## config.mk

```make
export PLATFORM = ihp-sg13g2
export DESIGN_NAME = osram_drain
export DESIGN_NICKNAME = d
export VERILOG_FILES = /design/src/rtl/conv_pkg.sv /design/src/rtl/osram_drain_fifo.sv /design/src/rtl/osram_drain.sv
export SDC_FILE = /design/constraint.sdc
export NUM_CORES = 1
export LEC_CHECK = 0
export BUFFER_PORTS_ARGS = -buffer_cell sg13g2_buf_1
export CAP_MARGIN = 20
export CELL_PAD_IN_SITES_DETAIL_PLACEMENT = 0
export CELL_PAD_IN_SITES_GLOBAL_PLACEMENT = 1
export CORE_MARGIN = 20
export CORE_UTILIZATION = 40
export DETAILED_ROUTE_END_ITERATION = 8
export PLACE_DENSITY = 0.85
export SLEW_MARGIN = 20
export SYNTH_ARGS = -nofsm -noshare
export SYNTH_HDL_FRONTEND = slang
export SYNTH_HIERARCHICAL = 1
export SYNTH_SLANG_ARGS = --single-unit
```

## constraint.sdc

```tcl
create_clock -name clk -period 2.35 [get_ports clk]
set_input_delay 0.235 -clock clk [delete_from_list [all_inputs] [get_ports clk]]
set_output_delay 0.235 -clock clk [all_outputs]
set_load 0.01 [all_outputs]
```

## src/rtl/conv_pkg.sv

```systemverilog
// Shared constants and state type for the conv output-bank drain path.
// Bank geometry is fixed here so the top and the FIFO agree on widths.
package conv_pkg;

    localparam int WORD_AMOUNT_O  = 6272;
    localparam int BIT_PER_WORD_O = 16;
    localparam int ADDR_W         = $clog2(WORD_AMOUNT_O);

    localparam logic [ADDR_W-1:0] LAST_ADDR = ADDR_W'(WORD_AMOUNT_O - 1);

    typedef enum logic [1:0] {
        IDLE,
        RUN,
        FLUSH,
        DONE
    } drain_state_t;

endpackage

```

## src/rtl/osram_drain_fifo.sv

```systemverilog
// Two-entry skid FIFO for the drain return path; its head drives the output stream.
// Push and pop in the same cycle on a full FIFO is accepted and leaves the count unchanged.
module drain_fifo
    import conv_pkg::*;
(
    input  logic                      clk,
    input  logic                      rst,
    input  logic                      push_i,
    input  logic [BIT_PER_WORD_O-1:0] data_i,
    input  logic                      pop_i,
    output logic [BIT_PER_WORD_O-1:0] data_o,
    output logic                      full_o,
    output logic                      empty_o,
    output logic [1:0]                count_o
);

    logic [BIT_PER_WORD_O-1:0] mem_q [2];
    logic                      rd_ptr_q;
    logic                      wr_ptr_q;
    logic [1:0]                count_q;
    logic                      do_push;
    logic                      do_pop;

    assign full_o  = (count_q == 2'd2);
    assign empty_o = (count_q == 2'd0);
    assign count_o = count_q;
    assign do_pop  = pop_i && !empty_o;
    assign do_push = push_i && (!full_o || do_pop);

    always_ff @(posedge clk or posedge rst) begin
        if (rst) begin
            mem_q[0] <= '0;
            mem_q[1] <= '0;
            rd_ptr_q <= 1'b0;
            wr_ptr_q <= 1'b0;
            count_q  <= 2'd0;
        end else begin
            if (do_push) begin
                mem_q[wr_ptr_q] <= data_i;
                wr_ptr_q        <= ~wr_ptr_q;
            end
            if (do_pop) begin
                rd_ptr_q <= ~rd_ptr_q;
            end
            case ({do_push, do_pop})
                2'b10:   count_q <= count_q + 2'd1;
                2'b01:   count_q <= count_q - 2'd1;
                default: count_q <= count_q;
            endcase
        end
    end

    // An empty FIFO presents zero so the stream output is clean between runs.
    assign data_o = empty_o ? '0 : mem_q[rd_ptr_q];

endmodule

```

## src/rtl/osram_drain.sv

```systemverilog
// Drains conv output banks O0/O1 as an interleaved valid/ready word stream.
// Optional CHECKSUM_EN macro adds a running 32-bit sum of accepted words.
module osram_drain
    import conv_pkg::*;
(
    input  logic                      clk,
    input  logic                      rst,
    input  logic                      start,
    output logic                      busy,
    output logic                      done,
    output logic [ADDR_W-1:0]         addr_O0,
    output logic [ADDR_W-1:0]         addr_O1,
    output logic                      we_O0,
    output logic                      we_O1,
    input  logic [BIT_PER_WORD_O-1:0] dout_O0,
    input  logic [BIT_PER_WORD_O-1:0] dout_O1,
    output logic                      out_valid,
    input  logic                      out_ready,
    output logic [BIT_PER_WORD_O-1:0] out_data,
    output logic [31:0]               checksum
);

    drain_state_t              state_q;
    logic                      busy_q;
    logic                      done_q;
    logic                      sel_q;
    logic                      rsel_q;
    logic                      inflight_q;
    logic [ADDR_W-1:0]         addr_q;

    logic                      pop;
    logic                      issue;
    logic                      last_issue;
    logic                      fifo_full;
    logic                      fifo_empty;
    logic [1:0]                fifo_count;
    logic [2:0]                occ_next;
    logic [BIT_PER_WORD_O-1:0] ret_word;

    assign pop       = out_valid && out_ready;
    assign out_valid = !fifo_empty;

    // Occupancy next cycle counts this cycle's pop, which keeps 1 word/cycle with ready high.
    assign occ_next   = {1'b0, fifo_count} - {2'b00, pop} + {2'b00, inflight_q};
    assign issue      = (state_q == IDLE && start) ||
                        (state_q == RUN && occ_next < 3'd2 && !(fifo_full && !pop));
    assign last_issue = issue && sel_q && (addr_q == LAST_ADDR);
    assign ret_word   = rsel_q ? dout_O1 : dout_O0;

    drain_fifo u_fifo (
        .clk     (clk),
        .rst     (rst),
        .push_i  (inflight_q),
        .data_i  (ret_word),
        .pop_i   (pop),
        .data_o  (out_data),
        .full_o  (fifo_full),
        .empty_o (fifo_empty),
        .count_o (fifo_count)
    );

    always_ff @(posedge clk or posedge rst) begin
        if (rst) begin
            state_q    <= IDLE;
            busy_q     <= 1'b0;
            done_q     <= 1'b0;
            sel_q      <= 1'b0;
            rsel_q     <= 1'b0;
            inflight_q <= 1'b0;
            addr_q     <= '0;
        end else begin
            inflight_q <= issue;
            done_q     <= 1'b0;
            if (issue) begin
                rsel_q <= sel_q;
                sel_q  <= ~sel_q;
                if (sel_q && !last_issue) begin
                    addr_q <= addr_q + ADDR_W'(1);
                end
            end
            case (state_q)
                IDLE: begin
                    if (start) begin
                        state_q <= RUN;
                        busy_q  <= 1'b1;
                    end
                end
                RUN: begin
                    if (last_issue) begin
                        state_q <= FLUSH;
                    end
                end
                FLUSH: begin
                    if (fifo_empty && !inflight_q) begin
                        state_q <= DONE;
                        done_q  <= 1'b1;
                    end
                end
                DONE: begin
                    state_q <= IDLE;
                    busy_q  <= 1'b0;
                    addr_q  <= '0;
                    sel_q   <= 1'b0;
                end
                default: state_q <= IDLE;
            endcase
        end
    end

    assign busy    = busy_q;
    assign done    = done_q;
    assign addr_O0 = addr_q;
    assign addr_O1 = addr_q;
    assign we_O0   = 1'b0;
    assign we_O1   = 1'b0;

`ifdef CHECKSUM_EN
    logic [31:0] checksum_q;

    always_ff @(posedge clk or posedge rst) begin
        if (rst) begin
            checksum_q <= 32'd0;
        end else if (state_q == IDLE && start) begin
            checksum_q <= 32'd0;
        end else if (pop) begin
            checksum_q <= checksum_q + {{(32-BIT_PER_WORD_O){1'b0}}, out_data};
        end
    end

    assign checksum = checksum_q;
`else
    assign checksum = 32'd0;
`endif

endmodule
```

==> results of run 1 <==
==> routing by layer <==
metal / vias to the layer above / GRT usage / wire, um / share of wire
Metal5: - / 0 / 0 / 0
Metal4: 0 / 0 / 184 / 0.016
Metal3: 35 / 0.09512 / 5230 / 0.45
Metal2: 1038 / 0.1485 / 6264 / 0.54
Metal1: 1309 / - / - / -
==> worst min-delay path by stage <==
stage,to,depth (start not counted),start,slack (ns)
2_1_floorplan,u_fifo/wr_ptr_q$_DFFE_PP0P_,1,u_fifo/wr_ptr_q$_DFFE_PP0P_,0.27
3_3_place_gp,u_fifo/wr_ptr_q$_DFFE_PP0P_,1,u_fifo/wr_ptr_q$_DFFE_PP0P_,0.29
3_5_place_dp,u_fifo/wr_ptr_q$_DFFE_PP0P_,1,u_fifo/wr_ptr_q$_DFFE_PP0P_,0.29
4_1_cts,busy$_DFFE_PP0P_,3,start,0.18
5_1_grt,busy$_DFFE_PP0P_,3,start,0.20
6_report,busy$_DFFE_PP0P_,3,start,0.20
==> synthesized netlist by cell type (all sizes together) <==
master  count
a21o        1
a21oi      27
a221oi      1
a22oi       2
and2        7
and3        1
and4        4
buf        64
dfrbpq     56
inv        18
mux2       59
nand2      22
nand2b     20
nand3       8
nand3b      2
nand4       5
nor2       22
nor2b       2
nor3        6
nor4        4
o21ai       7
or2         1
or3         2
or4         2
tielo       1
xnor2       1
xor2        2
==> layout make-up <==
type	count	area share
sequential	56	0.4233
tie	34	0.03807
inverter	18	0.01512
multi-input combinational	208	0.3847
timing repair buffer	106	0.1187
clock buffer	9	0.02016
==> cell families (layout without fill, tap and decap cells) <==
group	count (synthesis)	count (layout)	share of synthesized area
AO/OA/AOI/OAI	38	38	0.06007
XOR/XNOR	3	3	0.007319
buffers and inverters	82	133	0.1186
flip-flops	56	56	0.4611
multiplexers	59	59	0.1818
other	1	34	0.001220
AND/OR/NAND/NOR	108	108	0.1699
==> flip-flops by register name, summed over array words and instances (netlist names) <==
register,flops
state_q,2
u_fifo/mem_q,32
u_fifo/count_o,2
u_fifo/rd_ptr_q,1
sel_q,1
done,1
rsel_q,1
u_fifo/wr_ptr_q,1
busy,1
inflight_q,1
addr_O0,13
==> layout by cell type, fill, tap and decap left out, drive strengths merged, types with 4 or more instances in the layout <==
master  synthesis  layout
nand3           8       8
nand4           5       5
inv            18      18
nor2           22      22
a21oi          27      27
nand2          22      22
nand2b         20      20
mux2           59      59
dfrbpq         56      56
buf            64     115
o21ai           7       7
nor4            4       4
and4            4       4
tielo           1      34
nor3            6       6
and2            7       7
==> per-stage QoR <==
step	cells	hold WS (ns)
after floorplan	380	0.2690
after global placement	422	0.2898
after detailed placement	422	0.2929
after CTS	431	0.1847
after global routing	431	0.2020
final	431	0.1951
==> worst min-delay path: stages <==
cell and delay (ns):
buf_1 0.06, a22oi_1 0.06, inv_1 0.04
==> report_power, final <==
part | switching (uW) | total [uW] | internal, uW
sequential | 173 | 2000 | 1830
clock | 189 | 330 | 141
combinational | 693 | 1430 | 733
total | 1050 | 3760 | 2700
==> flow_summary.yaml, run 1 <==
final_layout:
  drive_above_1_share: 0.05104
  utilization: 0.4554
  syn2layout_area_growth_pct: 8.936
  antennaDiodeCount: 0
  multiInputGateArea_um2: 2493
  fillerInstances: 868
  register_area_um2: 2743
  final_net_count: 469
  fin_area_um2: 6481
critical_path:
  path_buf_inv: 1
  setup.worst_path.class: "reg -> reg"
  critical_path.max_fanout: 8
  r2r_end: "addr_O0[11]$_DFFE_PP0P_"
  worstSetupStartpoint: "u_fifo/count_o[1]$_DFFE_PP0P_"
  reg2reg_slack_ns: 0.77
  path_delay_family: "simple AND/OR/NAND/NOR gates"
  worst_setup_path_start_kind: "register"
  reg2regPathDepth: 7
  crit_chain: "nor2_2, nor2b_2, a21oi_1, or4_1, buf_1, nor4_2, mux2_1"
  critical_path.slowest_cell: "dfrbpq_1"
  worst_setup_path_end_kind: "register"
  cp.depth: 7
  cp.arrival_ns: 1.71
  reg2reg_from: "u_fifo/count_o[1]$_DFFE_PP0P_"
  worstPathRequired_ns: 2.47
  crit_path_end: "addr_O0[11]$_DFFE_PP0P_"
  critical_path.max_stage_delay_ns: 0.28
sta:
  fin_tns_setup_ns: 0
  max_slew_margin: 0.8208
  rsz0062_at_grt: "false"
  timing_hold_violations_final: 0
  setup_viol: 0
  drv_fanout: 0
  fin_crit_ns: 1.584
  timing.final.ws_setup_ns: 0.7664
  finalCritPeriodShare: 0.6739
  final.setup_skew_ns: 0.005882
  fmax_mhz: 631.5
  drv_slew: 0
  tightest_slew_ns: 0.4493
synthesis:
  ys_top_cells_by_area: "dfrbpq_1 46%, mux2_1 16%, buf_1 6.7%, a21oi_1 4.1%, nand2b_1 2.9%"
  synth_area_um2: 5949
  syn-instance-count: 347
  yosysWarnings: 4
  yosys_register_bits: 56
  yosysTopAreaCellShare: 0.4611
  synth-seq-area-share: 0.4611
  yosysTopAreaCell: "dfrbpq_1"
  syn_area_per_cell_um2: 17.15
  synth_cell_types: 38
clocking:
  cts-resized-gates: 0
  clock-sinks: 56
  clk_latency_ns: 0.24
  cts_tree: "done"
  hold_buffers: 0
  cts_buffer_depth: 2
  htree_levels: 3
  cts_setup_buffers: 0
  clk_pin_slew_ns: 0.05
  cts_root_buffer: "buf_4"
  cts-buffers-inserted: 9
floorplanning:
  start_util: 0.4181
  rows: 31
  tap_cells: 0
  io_pins: 115
  die_h_um: 162.0
  die_area_um2: 26230
  core_area_um2: 14230
  fp.dieW_um: 162.0
hold_path:
  holdCritPathClass: "in -> reg"
placement:
  gp_congestion: 0.5735
  place_area_um2: 6350
  io_buffers: 80
  hpwl_mm: 9.576
  place_ws_ns: 0.7836
global_route:
  gr-total-overflow: 0
  grt_pass1_vias: 2544
  grt_usage: 0.05934
  grt_antenna_before_repair: 0
  grt_max_degree: 9
  grt_first_pass_wirelength_mm: 17.32
drt:
  routed_wl_mm: 11.68
  drt_pass1_iterations: 4
  num_vias: 2382
  drt-initial-drc-count: 115
  ant_nets: 0
  detail_route.vias_per_cell: 5.527
  wl_per_cell_um: 27.10
  drc_errors: 0
job:
  cap_violations: 0
power_and_ir_drop:
  power_uw: 3757
  ir_worst_vdd_v: 0.007334
  power.density_nw_per_um2: 579.7
  leakagePower_uw: 0.5092
run_status:
  outcome: "finished, final reports clean"
Power figures use the tool's default switching activity.
==> run 2, diff against run 1 <==
==> constraint.sdc (replaced) <==
create_clock -name clk -period 1.64 [get_ports clk]
set_input_delay 0.164 -clock clk [delete_from_list [all_inputs] [get_ports clk]]
set_output_delay 0.164 -clock clk [all_outputs]
set_load 0.01 [all_outputs]
==> flow_summary.yaml, run 2 (synthesis gave the netlist of run 1 again) <==
sta:
  drv_slew: 0
  timing.final.ws_setup_ns: 0.1340
  fmax_mhz: 664.0
  fin_tns_setup_ns: 0
  whs_ns: 0.1186
  drv_fanout: 0
  finalCritPeriodShare: 0.9183
  tightest_slew_ns: 0.4359
  max_slew_margin: 0.8262
  setup_viol: 0
  rsz0062_at_grt: "false"
  timing_hold_violations_final: 0
  fin_crit_ns: 1.506
  final.setup_skew_ns: 0.004236
final_layout:
  mostFrequentLayoutCells: "112 x buf_1, 56 x dfrbpq_1, 53 x mux2_1, 34 x tielo, 27 x a21oi_1"
  final_common_cell: "buf_1"
  fin_area_um2: 6534
  largest_reg_flops: 32
  drive_above_1_share: 0.05251
  regMostFlops: "u_fifo/mem_q"
  final_cells: 438
  antennaDiodeCount: 0
  final_net_count: 476
  syn2layout_area_growth_pct: 9.820
power_and_ir_drop:
  leakagePower_uw: 0.5081
  power.density_nw_per_um2: 831.8
  ir_worst_vdd_v: 0.01394
floorplanning:
  rows: 31
  die_area_um2: 26230
  core_area_um2: 14230
  io_pins: 115
  fp.dieW_um: 162.0
  die_h_um: 162.0
  tap_cells: 0
  start_util: 0.4181
placement:
  gp_congestion: 0.5691
  place_area_um2: 6403
  hpwl_mm: 9.539
  dpl.cell_count: 429
  place_ws_ns: 0.1495
  io_buffers: 80
critical_path:
  worst_setup_path_end_kind: "register"
  critical_path.max_stage_delay_ns: 0.34
  critical_path.max_fanout: 8
  setup.worst_path.class: "reg -> reg"
  worstPathRequired_ns: 1.76
  r2r_end: "addr_O0[5]$_DFFE_PP0P_"
  cp.arrival_ns: 1.63
  reg2reg_from: "u_fifo/count_o[1]$_DFFE_PP0P_"
  path_delay_family: "simple AND/OR/NAND/NOR gates"
  reg2regPathDepth: 6
  path_buf_inv: 0
  crit_chain: "nor2_2, nor2b_2, a21oi_1, or4_1, nor4_1, mux2_1"
  worst_setup_path_start_kind: "register"
  reg2reg_slack_ns: 0.13
  critical_path.slowest_cell: "or4_1"
clocking:
  clk_pin_slew_ns: 0.05
  clock-sinks: 56
  cts-resized-gates: 0
  cts_root_buffer: "buf_4"
  clk_latency_ns: 0.23
  hold_buffers: 0
  cts_setup_buffers: 0
  cts_buffer_depth: 2
  htree_levels: 3
  cts-buffers-inserted: 9
  cts_tree: "done"
drt:
  drc_errors: 0
  detail_route.vias_per_cell: 5.603
  drt-initial-drc-count: 103
  num_vias: 2454
  routed-wl-metal3_mm: 5.237
  ant_nets: 0
  metal4RoutedLength_um: 162
  drt_pass1_iterations: 4
  routed_wl_mm: 11.68
  wl_metal2_mm: 6.282
  wl_per_cell_um: 26.67
run_status:
  outcome: "finished, final reports clean"
global_route:
  grt_first_pass_wirelength_mm: 17.87
  gr-total-overflow: 0
  grt_max_degree: 9
  grt_antenna_before_repair: 0
  grt_pass1_vias: 2610
  grt_usage: 0.06055
job:
  cap_violations: 0
hold_path:
  hp-start: "start"
  hold_depth: 3
  hold_end: "busy$_DFFE_PP0P_"
  holdCritPathClass: "in -> reg"
run 2: power by group:
part           switching [uW]  internal [uW]
logic                    1010           1080
registers                 257           2620
clock network             273            202
total                    1540           3900
run 2: cell type report:
cell class	instances	area, um2
tie	34	246.8
clock buffer	9	130.6
sequential	56	2743
timing repair buffer	113	821.9
fill	855	7697
multi-input combinational	208	2493
inverter	18	97.98
run 2: per-layer routing:
layer	vias up	part of all wire	GRT usage
Metal3	34	0.45	0.09659
Metal2	1101	0.54	0.1521
Metal1	1319	-	-
Metal5	-	0	0
Metal4	0	0.014	0
run 2: worst max-delay path by stage:
stage	from	endpoint	cells past startpoint
final	u_fifo/count_o[1]$_DFFE_PP0P_	addr_O0[5]$_DFFE_PP0P_	6
after global routing	u_fifo/count_o[1]$_DFFE_PP0P_	addr_O0[1]$_DFFE_PP0P_	6
after CTS	u_fifo/count_o[1]$_DFFE_PP0P_	addr_O0[5]$_DFFE_PP0P_	6
after detailed placement	u_fifo/count_o[1]$_DFFE_PP0P_	addr_O0[5]$_DFFE_PP0P_	6
after global placement	u_fifo/count_o[1]$_DFFE_PP0P_	addr_O0[5]$_DFFE_PP0P_	6
after floorplan	u_fifo/count_o[0]$_DFFE_PP0P_	addr_O0[11]$_DFFE_PP0P_	9
run 2: through the flow:
step / utilization / power [uW]
2_1_floorplan: - / 4561
4_1_cts: 0.4591 / 5495
6_report: 0.4591 / 5434
3_5_place_dp: 0.4500 / 5010
3_3_place_gp: 0.4500 / 4946
5_1_grt: 0.4591 / 5771
run 2: tightest hold or removal path, stage by stage:
cell,delay (ns)
buf_1,0.06
a22oi_1,0.06
inv_1,0.03
